Note: the PDK is modified. The flow below ran on ASAP7 with modified .lib files, in which the cells' delays, pin capacitances and power were randomly rescaled. The results are therefore not those of the original ASAP7. The other PDK files (.lef, .gds, wire RC) are unchanged.

--- src/rtl/timer_irq_ctrl.sv ---
// APB3 interrupt aggregator: level/edge capture into PENDING, masking by ENABLE,
// and a registered lowest-index-wins request plus source ID for the core.
module timer_irq_ctrl #(
  parameter int NUM_IRQ = 8,
  parameter int ID_W    = 5
) (
  input  logic               PCLK,
  input  logic               PRESET,
  input  logic               PSEL,
  input  logic               PENABLE,
  input  logic               PWRITE,
  input  logic [2:0]         PADDR,
  input  logic [31:0]        PWDATA,
  output logic [31:0]        PRDATA,
  input  logic [NUM_IRQ-1:0] IRQ_SRC,
  output logic               IRQ,
  output logic [ID_W-1:0]    IRQ_ID
);

  localparam logic [2:0] ADDR_STATUS  = 3'd0;
  localparam logic [2:0] ADDR_PENDING = 3'd1;
  localparam logic [2:0] ADDR_ENABLE  = 3'd2;
  localparam logic [2:0] ADDR_MODE    = 3'd3;
  localparam logic [2:0] ADDR_ACTIVE  = 3'd4;
  localparam logic [2:0] ADDR_SWSET   = 3'd5;

  logic [NUM_IRQ-1:0] pending_reg, pending_next;
  logic [NUM_IRQ-1:0] enable_reg;
  logic [NUM_IRQ-1:0] mode_reg;
  logic [NUM_IRQ-1:0] src_q_reg;
  logic               irq_reg;
  logic [ID_W-1:0]    irq_id_reg, irq_id_next;

  logic               wr_en;
  logic [NUM_IRQ-1:0] wr_bits;
  logic [NUM_IRQ-1:0] w1c;
  logic [NUM_IRQ-1:0] swset;
  logic [NUM_IRQ-1:0] rise;
  logic [NUM_IRQ-1:0] set_vec;
  logic [NUM_IRQ-1:0] active;
  logic [NUM_IRQ-1:0] rd_word;
  logic               unused_pwdata;

  assign wr_en         = PSEL & PENABLE & PWRITE;
  assign wr_bits       = PWDATA[NUM_IRQ-1:0];
  assign unused_pwdata = ^PWDATA[31:NUM_IRQ];

  assign w1c    = (wr_en && PADDR == ADDR_PENDING) ? wr_bits : '0;
  assign swset  = (wr_en && PADDR == ADDR_SWSET)   ? wr_bits : '0;
  assign rise   = IRQ_SRC & ~src_q_reg;
  assign active = pending_reg & enable_reg;

  // Set terms are ORed after the clear term so a same-cycle set beats a W1C.
  for (genvar gi = 0; gi < NUM_IRQ; gi++) begin : g_pend
    assign set_vec[gi]      = mode_reg[gi] ? rise[gi] : IRQ_SRC[gi];
    assign pending_next[gi] = set_vec[gi] | swset[gi] | (pending_reg[gi] & ~w1c[gi]);
  end

  always_comb begin
    irq_id_next = '1;
    for (int i = NUM_IRQ - 1; i >= 0; i--) begin
      if (active[i]) irq_id_next = ID_W'(i);
    end
  end

  always_ff @(posedge PCLK) begin
    if (PRESET) begin
      pending_reg <= '0;
      enable_reg  <= '0;
      mode_reg    <= '0;
      src_q_reg   <= '0;
      irq_reg     <= 1'b0;
      irq_id_reg  <= '1;
    end else begin
      pending_reg <= pending_next;
      src_q_reg   <= IRQ_SRC;
      irq_reg     <= |active;
      irq_id_reg  <= irq_id_next;
      if (wr_en && PADDR == ADDR_ENABLE) enable_reg <= wr_bits;
      if (wr_en && PADDR == ADDR_MODE)   mode_reg   <= wr_bits;
    end
  end

  always_comb begin
    rd_word = '0;
    case (PADDR)
      ADDR_STATUS:  rd_word = IRQ_SRC;
      ADDR_PENDING: rd_word = pending_reg;
      ADDR_ENABLE:  rd_word = enable_reg;
      ADDR_MODE:    rd_word = mode_reg;
      ADDR_ACTIVE:  rd_word = active;
      default:      rd_word = '0;
    endcase
    PRDATA = '0;
    if (PSEL && !PWRITE) PRDATA = {{(32 - NUM_IRQ){1'b0}}, rd_word};
  end

  assign IRQ    = irq_reg;
  assign IRQ_ID = irq_id_reg;

endmodule

--- config.mk ---
export PLATFORM = asap7
export DESIGN_NAME = timer_irq_ctrl
export DESIGN_NICKNAME = d
export VERILOG_FILES = /design/src/rtl/timer_irq_ctrl.sv
export SDC_FILE = /design/constraint.sdc
export NUM_CORES = 1
export LEC_CHECK = 0
export BC_NLDM_LIB_FILES = /design/modified/asap7sc7p5t_AO_RVT_FF_nldm_211120.lib /design/modified/asap7sc7p5t_INVBUF_RVT_FF_nldm_220122.lib /design/modified/asap7sc7p5t_OA_RVT_FF_nldm_211120.lib /design/modified/asap7sc7p5t_SIMPLE_RVT_FF_nldm_211120.lib /design/modified/asap7sc7p5t_SEQ_RVT_FF_nldm_220123.lib
export BUFFER_PORTS_ARGS = -buffer_cell BUFx2_ASAP7_75t_R
export CORE_MARGIN = 1.5
export CORE_UTILIZATION = 52
export CORNER = BC
export CTS_CLUSTER_DIAMETER = 30
export DETAILED_ROUTE_END_ITERATION = 10
export PLACE_DENSITY_LB_ADDON = 0.3
export SLEW_MARGIN = 20
export SYNTH_ARGS = -nofsm -noshare
export SYNTH_HDL_FRONTEND = slang
export SYNTH_SLANG_ARGS = --single-unit
--- constraint.sdc ---
# times in ps, capacitances in fF
create_clock -name PCLK -period 235 [get_ports PCLK]
set_input_delay 47 -clock PCLK [delete_from_list [all_inputs] [get_ports PCLK]]
set_output_delay 47 -clock PCLK [all_outputs]
set_load 1 [all_outputs]
--- asap7_excerpts/config.mk ---
# Excerpt of asap7/config.mk
# The design's config.mk overrides what is set with ?=.
export DONT_USE_CELLS          = *x1p*_ASAP7* *xp*_ASAP7*
export DONT_USE_CELLS          += SDF* ICG*
export PLACE_DENSITY ?= 0.60
export MIN_ROUTING_LAYER       ?= M2
export MIN_CLK_ROUTING_LAYER   ?= M4
export MAX_ROUTING_LAYER       ?= M7
--- asap7_excerpts/tech.lef ---
# Excerpt of asap7/lef/asap7_tech_1x_201209.lef
LAYER M2
  TYPE ROUTING ;
  DIRECTION HORIZONTAL ;
  WIDTH 0.018 ;
  PITCH 0.045 0.036 ;
END M2
LAYER M3
  TYPE ROUTING ;
  DIRECTION VERTICAL ;
  PITCH 0.036 ;
  WIDTH 0.018 ;
END M3
LAYER M4
  TYPE ROUTING ;
  DIRECTION HORIZONTAL ;
  PITCH 0.048 ;
  WIDTH 0.024 ;
END M4
LAYER M5
  TYPE ROUTING ;
  DIRECTION VERTICAL ;
  PITCH 0.048 ;
  WIDTH 0.024 ;
END M5
LAYER M6
  TYPE ROUTING ;
  DIRECTION HORIZONTAL ;
  PITCH 0.064 ;
  WIDTH 0.032 ;
END M6
LAYER M7
  TYPE ROUTING ;
  DIRECTION VERTICAL ;
  PITCH 0.064 ;
  WIDTH 0.032 ;
  TYPE ROUTING ;
  DIRECTION VERTICAL ;
END M7
# Excerpt of asap7/lef/asap7sc7p5t_28_R_1x_220121a.lef
SITE asap7sc7p5t
  CLASS CORE ;
  SIZE 0.054 BY 0.270 ;
END asap7sc7p5t
--- asap7_excerpts/setRC.tcl ---
# Excerpt of asap7/setRC.tcl
# Resistance in kohm and capacitance in fF, per um of wire. Final timing uses extracted values instead.
set_layer_rc -layer M2 -resistance 4.62311E-02 -capacitance 1.84542E-01
set_layer_rc -layer M3 -resistance 3.63251E-02 -capacitance 1.53955E-01
set_layer_rc -layer M4 -resistance 2.03083E-02 -capacitance 1.89434E-01
set_layer_rc -layer M5 -resistance 1.93005E-02 -capacitance 1.71593E-01
set_layer_rc -layer M6 -resistance 1.18619E-02 -capacitance 1.76146E-01
set_layer_rc -layer M7 -resistance 1.25311E-02 -capacitance 1.47030E-01
set_wire_rc -signal -resistance 3.23151E-02 -capacitance 1.73323E-01
set_wire_rc -clock -resistance 5.13971E-02 -capacitance 1.44549E-01
--- asap7_excerpts/modified/cells.lib ---
/* Modified .lib (not the original ASAP7 values) */
/* Excerpt of the modified library that the flow read. It holds, for a selection of cell families,
   the type with the most instances after synthesis (run 1). It also covers part of the worst setup
   path after layout (run 1). Delay tables are given for some arcs of that path, cut to the rows and
   columns near its slews and loads. Of an arc's conditions, only those that set its delay on the
   path are kept. Further tables are examples, with their first few index points only. Units and
   nominal conditions, the same in each file, are given once. Everything else is left out. */
/* /design/modified/asap7sc7p5t_AO_RVT_FF_nldm_211120.lib (modified) */
library (asap7sc7p5t_AO_RVT_FF_nldm_211120) {
  delay_model : table_lookup;
  capacitive_load_unit (1,ff);
  leakage_power_unit : "1pW";
  time_unit : "1ps";
  voltage_unit : "1V";
  nom_voltage : 0.77;
  lu_table_template (delay_template_7x7_x1) {
    variable_1 : input_net_transition;
    variable_2 : total_output_net_capacitance;
  }
  cell (AOI21x1_ASAP7_75t_R) {
    area : 0.11664;
    leakage_power () {
      value : 79.1767;
    }
    pin (Y) {
      direction : output;
      function : "(!A1 * !B) + (!A2 * !B)";
      timing () {
        related_pin : "A2";
        timing_sense : negative_unate;
        timing_type : combinational;
        cell_rise (delay_template_7x7_x1) {
          index_1 ("10, 20");
          index_2 ("0.72, 1.44, 2.88");
          values ( \
            "8.33669, 10.1297, 13.6428", \
            "10.0553, 12.1268, 15.9248" \
          );
        }
      }
    }
    pin (A1) {
      direction : input;
      capacitance : 0.880251;
    }
    pin (A2) {
      direction : input;
      capacitance : 0.773737;
    }
    pin (B) {
      direction : input;
      capacitance : 0.88155;
    }
  }
}
/* /design/modified/asap7sc7p5t_INVBUF_RVT_FF_nldm_220122.lib (modified) */
library (asap7sc7p5t_INVBUF_RVT_FF_nldm_211120) {
  lu_table_template (delay_template_7x7_x1) {
    variable_1 : input_net_transition;
    variable_2 : total_output_net_capacitance;
  }
  power_lut_template (power_template_7x7_x1) {
    variable_1 : input_transition_time;
    variable_2 : total_output_net_capacitance;
  }
  cell (BUFx2_ASAP7_75t_R) {
    area : 0.0729;
    leakage_power () {
      value : 85.239;
    }
    pin (Y) {
      direction : output;
      function : "A";
      internal_power () {
        related_pin : "A";
        rise_power (power_template_7x7_x1) {
          index_1 ("5, 10");
          index_2 ("1.44, 2.88");
          values ( \
            "0.184752, 0.193183", \
            "0.179222, 0.186563" \
          );
        }
      }
    }
    pin (A) {
      direction : input;
      capacitance : 0.380848;
    }
  }
  cell (BUFx3_ASAP7_75t_R) {
    area : 0.08748;
    pin (Y) {
      direction : output;
      function : "A";
      timing () {
        related_pin : "A";
        timing_sense : positive_unate;
        timing_type : combinational;
        cell_rise (delay_template_7x7_x1) {
          index_1 ("10, 20");
          index_2 ("1.44, 2.88");
          values ( \
            "12.6027, 14.1865", \
            "15.1925, 16.7952" \
          );
        }
      }
    }
    pin (A) {
      direction : input;
      capacitance : 0.457719;
    }
  }
  cell (INVx1_ASAP7_75t_R) {
    area : 0.04374;
    leakage_power () {
      value : 57.0784;
    }
    pin (Y) {
      direction : output;
      function : "!A";
      timing () {
        related_pin : "A";
        timing_sense : negative_unate;
        timing_type : combinational;
        cell_rise (delay_template_7x7_x1) {
          index_1 ("5, 10, 20");
          index_2 ("0.72, 1.44");
          values ( \
            "5.86879, 8.10032", \
            "7.5389, 10.0005", \
            "9.90243, 13.1722" \
          );
        }
      }
    }
    pin (A) {
      direction : input;
      capacitance : 0.492276;
    }
  }
}
/* /design/modified/asap7sc7p5t_OA_RVT_FF_nldm_211120.lib (modified) */
library (asap7sc7p5t_OA_RVT_FF_nldm_211120) {
  lu_table_template (delay_template_7x7_x1) {
    variable_1 : input_net_transition;
    variable_2 : total_output_net_capacitance;
  }
  power_lut_template (power_template_7x7_x1) {
    variable_1 : input_transition_time;
    variable_2 : total_output_net_capacitance;
  }
  cell (OA211x2_ASAP7_75t_R) {
    area : 0.11664;
    pin (Y) {
      direction : output;
      function : "(A1 * B * C) + (A2 * B * C)";
      timing () {
        related_pin : "B";
        timing_sense : positive_unate;
        timing_type : combinational;
        when : "(A1 * A2 * C)";
        cell_fall (delay_template_7x7_x1) {
          index_1 ("5, 10, 20, 40");
          index_2 ("1.44, 2.88");
          values ( \
            "30.1737, 33.5708", \
            "32.0423, 35.4355", \
            "35.733, 39.131", \
            "43.9459, 47.3058" \
          );
        }
      }
    }
    pin (A1) {
      direction : input;
      capacitance : 0.432933;
    }
    pin (A2) {
      direction : input;
      capacitance : 0.456335;
    }
    pin (B) {
      direction : input;
      capacitance : 0.349614;
    }
    pin (C) {
      direction : input;
      capacitance : 0.357809;
    }
  }
  cell (OA21x2_ASAP7_75t_R) {
    area : 0.10206;
    leakage_power () {
      value : 177.589;
    }
    pin (Y) {
      direction : output;
      function : "(A1 * B) + (A2 * B)";
      internal_power () {
        related_pin : "B";
        when : "(!A1 * A2)";
        rise_power (power_template_7x7_x1) {
          index_1 ("5, 10, 20");
          index_2 ("1.44, 2.88");
          values ( \
            "0.150348, 0.157306", \
            "0.146263, 0.152759", \
            "0.142969, 0.147618" \
          );
        }
      }
    }
    pin (A1) {
      direction : input;
      capacitance : 0.494686;
    }
    pin (A2) {
      direction : input;
      capacitance : 0.518792;
    }
    pin (B) {
      direction : input;
      capacitance : 0.509057;
    }
  }
}
/* /design/modified/asap7sc7p5t_SIMPLE_RVT_FF_nldm_211120.lib (modified) */
library (asap7sc7p5t_SIMPLE_RVT_FF_nldm_250407) {
  lu_table_template (delay_template_7x7) {
    variable_1 : input_net_transition;
    variable_2 : total_output_net_capacitance;
  }
  cell (AND2x2_ASAP7_75t_R) {
    area : 0.08748;
    cell_leakage_power : 151.707;
    leakage_power () {
      value : 151.707;
    }
    pin (Y) {
      direction : output;
      function : "(A * B)";
      timing () {
        related_pin : "A";
        timing_sense : positive_unate;
        timing_type : combinational;
        cell_rise (delay_template_7x7) {
          index_1 ("5, 10, 20");
          index_2 ("1.44, 2.88, 5.76");
          values ( \
            "16.7122, 19.5738, 24.5101", \
            "17.8277, 20.6866, 25.6164", \
            "19.8184, 22.6925, 27.6369" \
          );
        }
      }
    }
    pin (A) {
      direction : input;
      capacitance : 0.520285;
    }
    pin (B) {
      direction : input;
      capacitance : 0.53085;
    }
  }
  cell (NAND2x1_ASAP7_75t_R) {
    area : 0.08748;
    cell_leakage_power : 103.692;
    leakage_power () {
      value : 103.692;
    }
    pin (Y) {
      direction : output;
      function : "(!A) + (!B)";
      timing () {
        related_pin : "A";
        timing_sense : negative_unate;
        timing_type : combinational;
        cell_rise (delay_template_7x7) {
          index_1 ("5, 10");
          index_2 ("0.72, 1.44, 2.88");
          values ( \
            "11.2447, 14.1479, 19.7915", \
            "13.6213, 16.5419, 22.2239" \
          );
        }
      }
    }
    pin (A) {
      direction : input;
      capacitance : 0.884764;
    }
    pin (B) {
      direction : input;
      capacitance : 0.886051;
    }
  }
  cell (NOR2x1_ASAP7_75t_R) {
    area : 0.08748;
    cell_leakage_power : 61.011;
    leakage_power () {
      value : 61.011;
    }
    pin (Y) {
      direction : output;
      function : "(!A * !B)";
      timing () {
        related_pin : "A";
        timing_sense : negative_unate;
        timing_type : combinational;
        cell_rise (delay_template_7x7) {
          index_1 ("5, 10");
          index_2 ("0.72, 1.44");
          values ( \
            "8.64918, 11.0573", \
            "10.2028, 12.6877" \
          );
        }
      }
    }
    pin (A) {
      direction : input;
      capacitance : 1.03497;
    }
    pin (B) {
      direction : input;
      capacitance : 1.04898;
    }
  }
  cell (OR2x2_ASAP7_75t_R) {
    area : 0.08748;
    pin (Y) {
      direction : output;
      function : "(A) + (B)";
      timing () {
        related_pin : "A";
        timing_sense : positive_unate;
        timing_type : combinational;
        cell_fall (delay_template_7x7) {
          index_1 ("20, 40");
          index_2 ("1.44, 2.88, 5.76");
          values ( \
            "24.2496, 27.2215, 32.1779", \
            "28.4119, 31.4827, 36.5744" \
          );
        }
      }
    }
    pin (A) {
      direction : input;
      capacitance : 0.551154;
    }
    pin (B) {
      direction : input;
      capacitance : 0.54916;
    }
  }
  cell (OR4x1_ASAP7_75t_R) {
    area : 0.10206;
    cell_leakage_power : 144.092;
    leakage_power () {
      value : 144.092;
    }
    pin (Y) {
      direction : output;
      function : "(A) + (B) + (C) + (D)";
      timing () {
        related_pin : "A";
        timing_sense : positive_unate;
        timing_type : combinational;
        cell_fall (delay_template_7x7) {
          index_1 ("5, 10");
          index_2 ("0.72, 1.44");
          values ( \
            "26.2568, 29.7354", \
            "27.5264, 31.0098" \
          );
        }
      }
    }
    pin (A) {
      direction : input;
      capacitance : 0.630653;
    }
    pin (B) {
      direction : input;
      capacitance : 0.589099;
    }
    pin (C) {
      direction : input;
      capacitance : 0.587841;
    }
    pin (D) {
      direction : input;
      capacitance : 0.605225;
    }
  }
  cell (TIELOx1_ASAP7_75t_R) {
    area : 0.04374;
    cell_leakage_power : 2.00571;
    leakage_power () {
      value : 2.00571;
    }
    pin (L) {
      direction : output;
      function : "0";
    }
  }
}
/* /design/modified/asap7sc7p5t_SEQ_RVT_FF_nldm_220123.lib (modified) */
library (asap7sc7p5t_SEQ_RVT_FF_nldm_220123) {
  lu_table_template (delay_template_7x7) {
    variable_1 : input_net_transition;
    variable_2 : total_output_net_capacitance;
  }
  power_lut_template (passive_power_template_7x1) {
    variable_1 : input_transition_time;
  }
  cell (DFFHQNx1_ASAP7_75t_R) {
    area : 0.2916;
    leakage_power () {
      value : 177.824;
    }
    pin (QN) {
      direction : output;
      function : "IQN";
      timing () {
        related_pin : "CLK";
        timing_sense : non_unate;
        timing_type : rising_edge;
        cell_fall (delay_template_7x7) {
          index_1 ("10, 20");
          index_2 ("1.44, 2.88");
          values ( \
            "57.8415, 66.7973", \
            "62.0513, 70.9976" \
          );
        }
      }
    }
    pin (CLK) {
      direction : input;
      capacitance : 0.354967;
      internal_power () {
        when : "(!D * !QN)";
        fall_power (passive_power_template_7x1) {
          index_1 ("5, 10");
          values ( \
            "0.489058, 0.485111" \
          );
        }
      }
    }
    pin (D) {
      direction : input;
      capacitance : 0.422518;
    }
    ff (IQN,IQNN) {
      clocked_on : "CLK";
      next_state : "!D";
    }
  }
}
(results with the modified .lib)
Cells and area after synthesis (run 1), for the excerpt's cell types

Cells by type:

| library cell     | count | total area (um2) |
|---|---|---|
| BUFx2            | 50    | 3.645 |
| DFFHQNx1         | 37    | 10.789 |
| INVx1            | 26    | 1.137 |
| OA21x2           | 22    | 2.245 |
| OA211x2          | 21    | 2.449 |
| AND2x2           | 19    | 1.662 |
| NAND2x1          | 16    | 1.400 |
| AOI21x1          | 15    | 1.750 |
| OR4x1            | 10    | 1.021 |
| OR2x2            | 7     | 0.612 |
| BUFx3            | 4     | 0.350 |
| NOR2x1           | 3     | 0.262 |
| TIELOx1          | 1     | 0.044 |
| other types (13) | 46    | 5.730 |
| total            | 277   | 33.097 |

Worst setup path after layout (run 1), arc by arc

Extracted parasitics: loads include the wires, and delays are computed at the effective capacitance, not at the whole load.

Kind: register -> output
Launch clock arrival: 32.1 ps

Arcs:

| library cell | pins    | edges      | input wire delay (ps) | input transition (ps) | output load (fF) | arc delay (ps) | output arrival (ps) |
|---|---|---|---|---|---|---|---|
| DFFHQNx1     | CLK->QN | rise->fall | 0.0                   | 17.7                  | 1.73             | 62.8           | 94.8 |
| OR2x2        | A->Y    | fall->fall | 0.2                   | 29.7                  | 1.31             | 26.0           | 121.1 |
| OR4x1        | A->Y    | fall->fall | 0.1                   | 9.7                   | 0.48             | 26.3           | 147.4 |
| OA211x2      | B->Y    | fall->fall | 0.0                   | 11.0                  | 0.97             | 31.3           | 178.8 |
| AOI21x1      | A2->Y   | fall->rise | 0.1                   | 11.7                  | 0.74             | 8.7            | 187.6 |
| BUFx3        | A->Y    | rise->rise | 0.1                   | 13.4                  | 1.29             | 13.3           | 200.9 |

Arrival: 201.1 ps
Required time: 188.0 ps
Path slack: -13.1 ps

(results with the modified .lib)
==> results.txt, run 1 <==
WP buf/inv - 1
DR iter-0 viols - 47
crit path kind - register to output port
total power - 0.327 mW
FF+latch count, synth - 37
DR vias/cell - 6.37
post-synthesis sequential area ratio - 32.6%
Tcrit/Tclk final - 106%
Wirelength per Cell - 1.78 um
Sequential Power Share - 51.7%
CP max stage cell - DFFHQNx1
min-delay worst type - primary input to register
Fillers - 378
port bufs - 37
CTS max path bufs - 2
GR Util M3 - 12.8%
crit path max fanout - 2
vias in the first global route - 2202
Worst-path clk slew - 19 ps
wl on M2 - 246 um
post-layout util - 59.2%
global-route usage over all layers - 6.53%
M2 Usage GRT - 13.8%
Pint - 0.229 mW
skew final - 2.72 ps
max-cap violations - 0
outcome - finished, violations left
largest net degree at the start of global routing - 24
Clock Sinks - 37
crit path time final - 248 ps
crit path capture type - output port
Largest delay share family, worst path - flip-flops
RSZ-0062 raised after global routing - yes
worst skew pair latency - 33 ps
CP Data Arrival Time - 201 ps
DR WL M4 - 63 um
worst-margin pin slew - 81.1 ps
share of layout cells above drive strength 1 - 48.9%
failing checks - setup timing
Worst IR Drop VDD - 0.00210 V
die area - 120 um2
Non-Filler Instances - 369
Residual DRC - 0
leakage - 31.0 nW
GRT Residual Overflow - 0
Clk network pwr share - 28.3%
WL M3 - 310 um
final hold violation count - 0
Starting Density - 53.2%
net switching power - 0.0976 mW
post-synthesis area per instance - 0.119 um2
delay of the slowest critical-path stage - 63 ps
switch share - 29.8%
Ports - 86
crit path cell chain - OR2x2, OR4x1, OA211x2, AOI21x1, BUFx3
Max-Slew Margin vs Limit - 74.7%
Cell Area, Synth - 33.1 um2
DP Wirelength - 524 um
First-pass DRT Iterations - 3
commonest non-fill, non-tap cell in the layout - DFFHQNx1
vias post-DR - 2349
register-to-register setup slack - 61 ps
Num CTS Buffers - 5
site row count - 29
Synth cell types - 26
Die Span Y - 11.0 um
most frequent cells in the layout - 37 x DFFHQNx1, 35 x BUFx2, 33 x BUFx3
Post-DP Area - 35.3 um2
M4 Track Usage GR - 2.20%
core area - 62.2 um2
DRT antenna net count - 0
post-route setup slack - -13.1 ps
pwr/cell area - 8890 nW/um2
combinational group share of total power - 20.0%
routability cong. - 0.556
# setup viols final - 3
Max Fclk - 4.03 GHz
first-pass GRT wire length - 1020 um
Root Buffer - BUFx2
Die X - 11.0 um
max-slew violations - 0
ant diodes - 0
drt total wl - 658 um
Layout Nets - 359
Mapped Cells - 277
final instance area - 36.8 um2
Syn-to-layout area delta - 11.2%
CTS tree - done
type of origin of the critical path - register
GR peak layer - M2
Req. time, crit path - 188 ps
H-tree level count - 2
placed cells - 353
synth warn - 1
power by group through the flow:
stage | Combinational [mW] | Clock [mW] | Sequential, mW
2_1_floorplan | 0.0492 | 0 | 0.175
3_3_place_gp | 0.0619 | 0 | 0.175
3_5_place_dp | 0.0623 | 0 | 0.175
4_1_cts | 0.0635 | 0.0937 | 0.169
5_1_grt | 0.0692 | 0.0983 | 0.170
6_report | 0.0653 | 0.0926 | 0.169
cell type report:
| class | count | area [um2] | share of cell area (%) |
|---|---|---|---|
| clock buffers | 7 | 0.554 | 1.51 |
| repair buffers | 62 | 5.00 | 13.6 |
| multi-input cells | 155 | 16.6 | 45.0 |
| flip-flops and latches | 37 | 10.8 | 29.3 |
| tie cells | 24 | 1.05 | 2.85 |
| well taps | 58 | 1.69 | 4.60 |
| inverters | 26 | 1.14 | 3.09 |
logic make-up after synthesis:
kind of cell / after synthesis / share of synthesized area, %
other: 1 / 0.132
AO/OA/AOI/OAI: 87 / 30.9
flip-flops: 37 / 32.6
buffers and inverters: 84 / 17.2
AND/OR/NAND/NOR: 68 / 19.2
through the flow:
step | setup TNS (ps) | setup slack [ps] | hold slack (ps)
3_3_place_gp | 0 | 9.34 | 59.4
3_5_place_dp | 0 | 9.71 | 59.4
5_1_grt | -54.7 | -17.9 | 19.6
6_report | -29.5 | -13.1 | 20.9
4_1_cts | -36.8 | -14.3 | 20.6
2_1_floorplan | 0 | 26.3 | 46.5
Yosys cell counts:
master / number / area, um2
AO221x1: 1 / 0.146
INVx1: 26 / 1.14
BUFx6f: 3 / 0.437
AO21x1: 15 / 1.31
OA222x2: 1 / 0.175
OR3x1: 8 / 0.700
OA31x2: 5 / 1.09
AOI211x1: 1 / 0.175
AND4x2: 1 / 0.117
OA21x2: 22 / 2.25
OR2x2: 7 / 0.612
BUFx4f: 1 / 0.117
AND4x1: 2 / 0.204
OR4x1: 10 / 1.02
DFFHQNx1: 37 / 10.8
TIELOx1: 1 / 0.0437
NOR2x1: 3 / 0.262
AOI21x1: 15 / 1.75
AND3x1: 1 / 0.0875
BUFx2: 50 / 3.65
NAND3x2: 1 / 0.292
AND2x2: 19 / 1.66
BUFx3: 4 / 0.350
NAND2x1: 16 / 1.40
OA22x2: 6 / 0.875
OA211x2: 21 / 2.45
timing repair:
item / CTS / global route
resized for setup: 3 / 5
endpoints found under the setup margin: 6 / 8
hold buffers: 0 / 0
pin swaps: 10 / 15
setup buffers: 4 / 5
worst register-to-register path, delay by kind of cell, from the launching register on:
kind	cells	stage delay, ps
AO/OA/AOI/OAI	2	50
flip-flops	1	74
buffers and inverters	1	6
AND/OR/NAND/NOR	1	33
metal layers:
metal	share of wire (%)	vias up
M3	47	141
M5	5.8	0
M4	9.6	37
M6	0	0
M2	37	1223
M1	-	948
M7	0	-
final timing paths:
kind                              from                   endpoint  cells past startpoint
max          pending_reg[5]$_SDFF_PP0_                  PRDATA[5]                      5
min                         IRQ_SRC[0]    src_q_reg[0]$_SDFF_PP0_                      2
max reg2reg  pending_reg[0]$_SDFF_PP0_             IRQ$_SDFF_PP0_                      4
min reg2reg  pending_reg[6]$_SDFF_PP0_  pending_reg[6]$_SDFF_PP0_                      2
No activity file was read; power rests on OpenSTA's default activity.
==> inputs of run 2 (changes only) <==
- CTS_BUF_LIST: default -> BUFx8_ASAP7_75t_R BUFx16f_ASAP7_75t_R
(results with the modified .lib)
==> run 2 against run 1 <==
The flow still finishes with violations (setup timing). Sequential power is essentially flat. Highest routed layer unchanged. Combinational power is 0.6% lower. Utilization is 0.47 points higher. First-iteration DRC count decreased by 36%. Critical path depth did not move. Critical endpoint unchanged. Total power rose by 19%.
==> results.txt, run 2 (synthesis gave the netlist of run 1 again) <==
failing checks - setup timing
Worst-path clk slew - 11 ps
port bufs - 37
outcome - finished, violations left
crit path from - pending_reg[5]$_SDFF_PP0_
Reg-to-Reg Start - pending_reg[0]$_SDFF_PP0_
Fillers - 369
hold depth - 2
largest net degree at the start of global routing - 24
Worst IR Drop VDD - 0.00346 V
crit path cell chain - OR2x2, OR4x1, OA211x2, AOI21x1, BUFx3
GRT Residual Overflow - 0
pwr/cell area - 10500 nW/um2
post-route setup slack - -8.67 ps
cts hold-fix bufs - 0
share of layout cells above drive strength 1 - 48.2%
DR WL M4 - 62 um
H-tree level count - 2
Worst R2R End - IRQ$_SDFF_PP0_
worst-margin pin slew - 78.0 ps
Post-DP Area - 35.3 um2
wl on M2 - 249 um
CP Data Arrival Time - 197 ps
global-route usage over all layers - 6.49%
type of origin of the critical path - register
min-delay worst type - primary input to register
setup_tns - -18.4 ps
ant diodes - 0
First-pass DRT Iterations - 2
first-pass GRT wire length - 1020 um
delay of the slowest critical-path stage - 59 ps
Max Fclk - 4.10 GHz
Clock Sinks - 37
DR vias/cell - 6.45
Tcrit/Tclk final - 104%
DR iter-0 viols - 30
vias post-DR - 2366
Residual DRC - 0
worst hold endpoint - src_q_reg[0]$_SDFF_PP0_
vias in the first global route - 2193
die area - 120 um2
# setup viols final - 3
Layout Nets - 357
DRT antenna net count - 0
most frequent cells in the layout - 37 x DFFHQNx1, 34 x BUFx2, 27 x INVx1
worst skew pair latency - 33 ps
commonest non-fill, non-tap cell in the layout - DFFHQNx1
crit path time final - 244 ps
DP Wirelength - 524 um
WL M3 - 312 um
site row count - 29
crit path kind - register to output port
CP max stage cell - DFFHQNx1
Top Metal Used - M5
Root Buffer - BUFx8
Max-Slew Margin vs Limit - 75.6%
drt total wl - 663 um
Num CTS Buffers - 5
routability cong. - 0.556
Starting Density - 53.2%
Req. time, crit path - 188 ps
RSZ-0062 raised after global routing - yes
Hold Startpoint - IRQ_SRC[0]
skew final - 1.66 ps
register-to-register setup slack - 61 ps
core area - 62.2 um2
crit path capture type - output port
max-cap violations - 0
Die X - 11.0 um
leakage - 31.2 nW
max-slew violations - 0
crit path max fanout - 2
final hold violation count - 0
R2R depth - 4
DP Worst Slack - 9.71 ps
Wirelength per Cell - 1.81 um
final instance area - 37.1 um2
Syn-to-layout area delta - 12.1%
CTS tree - done
Ports - 86
Die Span Y - 11.0 um
CTS max path bufs - 2
[run 2: through the flow]
step / hold slack (ps) / utilization (%) / total power, mW / cells
4_1_cts: 24.1 / 58.8 / 0.389 / 361
5_1_grt: 24.1 / 59.7 / 0.400 / 367
3_3_place_gp: 59.4 / 56.9 / 0.237 / 353
6_report: 23.8 / 59.7 / 0.390 / 367
3_5_place_dp: 59.4 / 56.9 / 0.237 / 353
2_1_floorplan: 46.5 / - / 0.224 / 300
[run 2: worst max-delay path by stage]
stage	endpoint	depth (start not counted)
after global routing	PRDATA[5]	5
final	PRDATA[5]	5
after detailed placement	PRDATA[4]	6
after global placement	PRDATA[5]	6
after CTS	PRDATA[5]	5
after floorplan	PRDATA[1]	4
[run 2: what timing repair did]
item,CTS,global route
pin swaps,10,6
setup buffers,1,6
endpoints found under the hold margin,0,0
resized for setup,3,0
endpoints found under the setup margin,3,6
[run 2: where the power goes]
part	switching, mW	internal, mW	total, mW
Combinational	0.0357	0.0291	0.0649
Clock	0.0593	0.0950	0.154
Sequential	0.00558	0.165	0.171
Total	0.101	0.289	0.390
[run 2: area by class of cell]
cell class | instances | area (um2) | share of cell area, %
Multi-Input combinational cell | 155 | 16.6 | 44.7
Timing Repair Buffer | 60 | 4.75 | 12.8
Clock buffer | 6 | 1.05 | 2.83
Tap cell | 58 | 1.69 | 4.56
Clock inverter | 1 | 0.0437 | 0.118
Inverter | 26 | 1.14 | 3.07
Sequential cell | 37 | 10.8 | 29.1
Tie cell | 24 | 1.05 | 2.83
[run 2: critical path, delay by kind of cell (launching register included)]
family / cells / cell delay (ps)
flip-flops: 1 / 59
AO/OA/AOI/OAI: 2 / 40
AND/OR/NAND/NOR: 2 / 52
buffers and inverters: 1 / 13
[run 2: routing by layer]
metal / vias to the layer above / track usage (%)
M7: - / 0
M6: 0 / 0
M5: 0 / 2.82
M4: 39 / 2.20
M3: 139 / 12.8
M2: 1244 / 13.8
M1: 944 / -
==> inputs of run 3 (changes only) <==
- CORE_UTILIZATION: 52 -> 56
- clock period: 235 -> 290 ps (I/O delays scaled with it)
(results with the modified .lib)
==> run 3 against run 2 <==
The run now ends clean. Total power decreased by 19%. Combinational power decreased by 28%. Critical path type unchanged. Via count decreased by 4.3%. Largest cell class unchanged. First-iteration DRC count decreased by 6.7%. Global-route usage increased by 0.44 points. Cell area decreased by 4.1%. Clock-buffer cell count unchanged. Clock power decreased by 17%. Non-clock buffer count decreased by 17.
==> results.txt, run 3 (synthesis gave the netlist of run 1 again) <==
Root Buffer - BUFx8
DP Worst Slack - 32.9 ps
net switching power - 0.0820 mW
CP Data Arrival Time - 219 ps
R2R depth - 4
pwr/cell area - 8830 nW/um2
skew final - 1.58 ps
crit path max fanout - 5
register-to-register setup slack - 116 ps
crit path capture type - output port
Die X - 10.7 um
Top Metal Used - M5
worst-margin pin slew - 91.3 ps
final hold slack - 34.8 ps
H-tree level count - 2
DR vias/cell - 6.49
setup_tns - 0 ps
drt total wl - 637 um
setup bufs post-CTS - 0
vias post-DR - 2264
max-cap violations - 0
max-slew violations - 0
GRT Residual Overflow - 0
Max Fclk - 3.61 GHz
Tcrit/Tclk final - 95.6%
ant diodes - 0
Layout Nets - 340
vias in the first global route - 2175
DRT antenna net count - 0
Sequential Power Share - 44.4%
CTS-repair resized insts - 0
Worst R2R End - IRQ$_SDFF_PP0_
wl on M2 - 246 um
WP buf/inv - 1
hold depth - 2
Ports - 86
DR iter-0 viols - 28
port bufs - 37
worst hold endpoint - src_q_reg[2]$_SDFF_PP0_
crit path cell chain - OR2x2, OR4x1, OA211x2, AOI21x1, BUFx2
largest net degree at the start of global routing - 17
Worst-path clk slew - 10 ps
CTS tree - done
Pint - 0.232 mW
Fillers - 323
RSZ-0062 raised after global routing - no
Wirelength per Cell - 1.83 um
DP Wirelength - 481 um
global-route usage over all layers - 6.93%
Largest delay share family, worst path - flip-flops
Clock Sinks - 37
Req. time, crit path - 232 ps
Syn-to-layout area delta - 7.49%
first-pass GRT wire length - 991 um
die area - 114 um2
outcome - complete, no violations
CP max stage cell - DFFHQNx1
Worst IR Drop VDD - 0.00257 V
post-layout util - 61.4%
Hold Startpoint - IRQ_SRC[2]
crit path kind - register to output port
combinational group share of total power - 15.0%
Max-Slew Margin vs Limit - 71.5%
core area - 58.0 um2
Num CTS Buffers - 5
Starting Density - 57.1%
cts hold-fix bufs - 0
type of origin of the critical path - register
DR WL M4 - 62 um
crit path time final - 277 ps
# setup viols final - 0
most frequent cells in the layout - 37 x DFFHQNx1, 37 x BUFx2, 27 x INVx1
Residual DRC - 0
switch share - 26.1%
Clk network pwr share - 40.6%
site row count - 28
final hold violation count - 0
Die Span Y - 10.7 um
worst skew pair latency - 33 ps
First-pass DRT Iterations - 4
delay of the slowest critical-path stage - 73 ps
WL M3 - 298 um
share of layout cells above drive strength 1 - 45.4%
min-delay worst type - primary input to register
leakage - 29.3 nW
post-route setup slack - 12.8 ps
CTS max path bufs - 2
Reg-to-Reg Start - enable_reg[5]$_SDFFE_PP0P_
routability cong. - 0.514
## run 3: changes by cell type in the layout (fill, tap and decap cells not counted), sizes merged
| cell | change |
|---|---|
| BUF | -17 |
| INV | +1 |
## run 3: worst max path at each step
stage                                    from         to  slack (ps)  cells past startpoint
finish              pending_reg[1]$_SDFF_PP0_  PRDATA[1]          13                      5
global route        pending_reg[1]$_SDFF_PP0_  PRDATA[1]           8                      5
CTS                 pending_reg[1]$_SDFF_PP0_  PRDATA[1]          13                      5
detailed placement                   PADDR[1]  PRDATA[1]          33                      6
global placement                     PADDR[1]  PRDATA[1]          34                      6
floorplan                            PADDR[1]  PRDATA[4]          65                      5
## run 3: per-stage QoR
stage / cell area [um2] / std cells / total power [mW]
finish: 35.6 / 349 / 0.314
global route: 35.6 / 349 / 0.324
CTS: 35.6 / 349 / 0.316
detailed placement: 34.4 / 341 / 0.189
global placement: 34.4 / 341 / 0.189
floorplan: 34.1 / 300 / 0.181
## run 3: cell type report
cell class	instances	area, um2	area share [%]
Clock buffer	6	1.05	2.95
Clock inverter	2	0.117	0.328
Inverter	26	1.14	3.20
Multi-Input combinational cell	155	16.6	46.6
Sequential cell	37	10.8	30.3
Tap cell	56	1.63	4.59
Tie cell	24	1.05	2.95
Timing Repair Buffer	43	3.22	9.06
## run 3: metal layers
layer	global-route usage [%]	vias up
M1	-	911
M2	14.1	1187
M3	14.1	131
M4	3.01	35
M5	2.49	0
M6	0	0
M7	0	-
## run 3: power by group through the flow
stage                     Combinational [mW]  Clock [mW]  Sequential (mW)
after global placement                0.0463           0            0.143
final                                 0.0470       0.128            0.139
after CTS                             0.0467       0.130            0.140
after global routing                  0.0501       0.134            0.140
after floorplan                       0.0399           0            0.142
after detailed placement              0.0465           0            0.143
## run 3: worst register-to-register path, stage by stage (launching register included)
cell	delay, ps
DFFHQNx1	73
OA22x2	36
OA211x2	31
AO21x1	15
INVx1	6
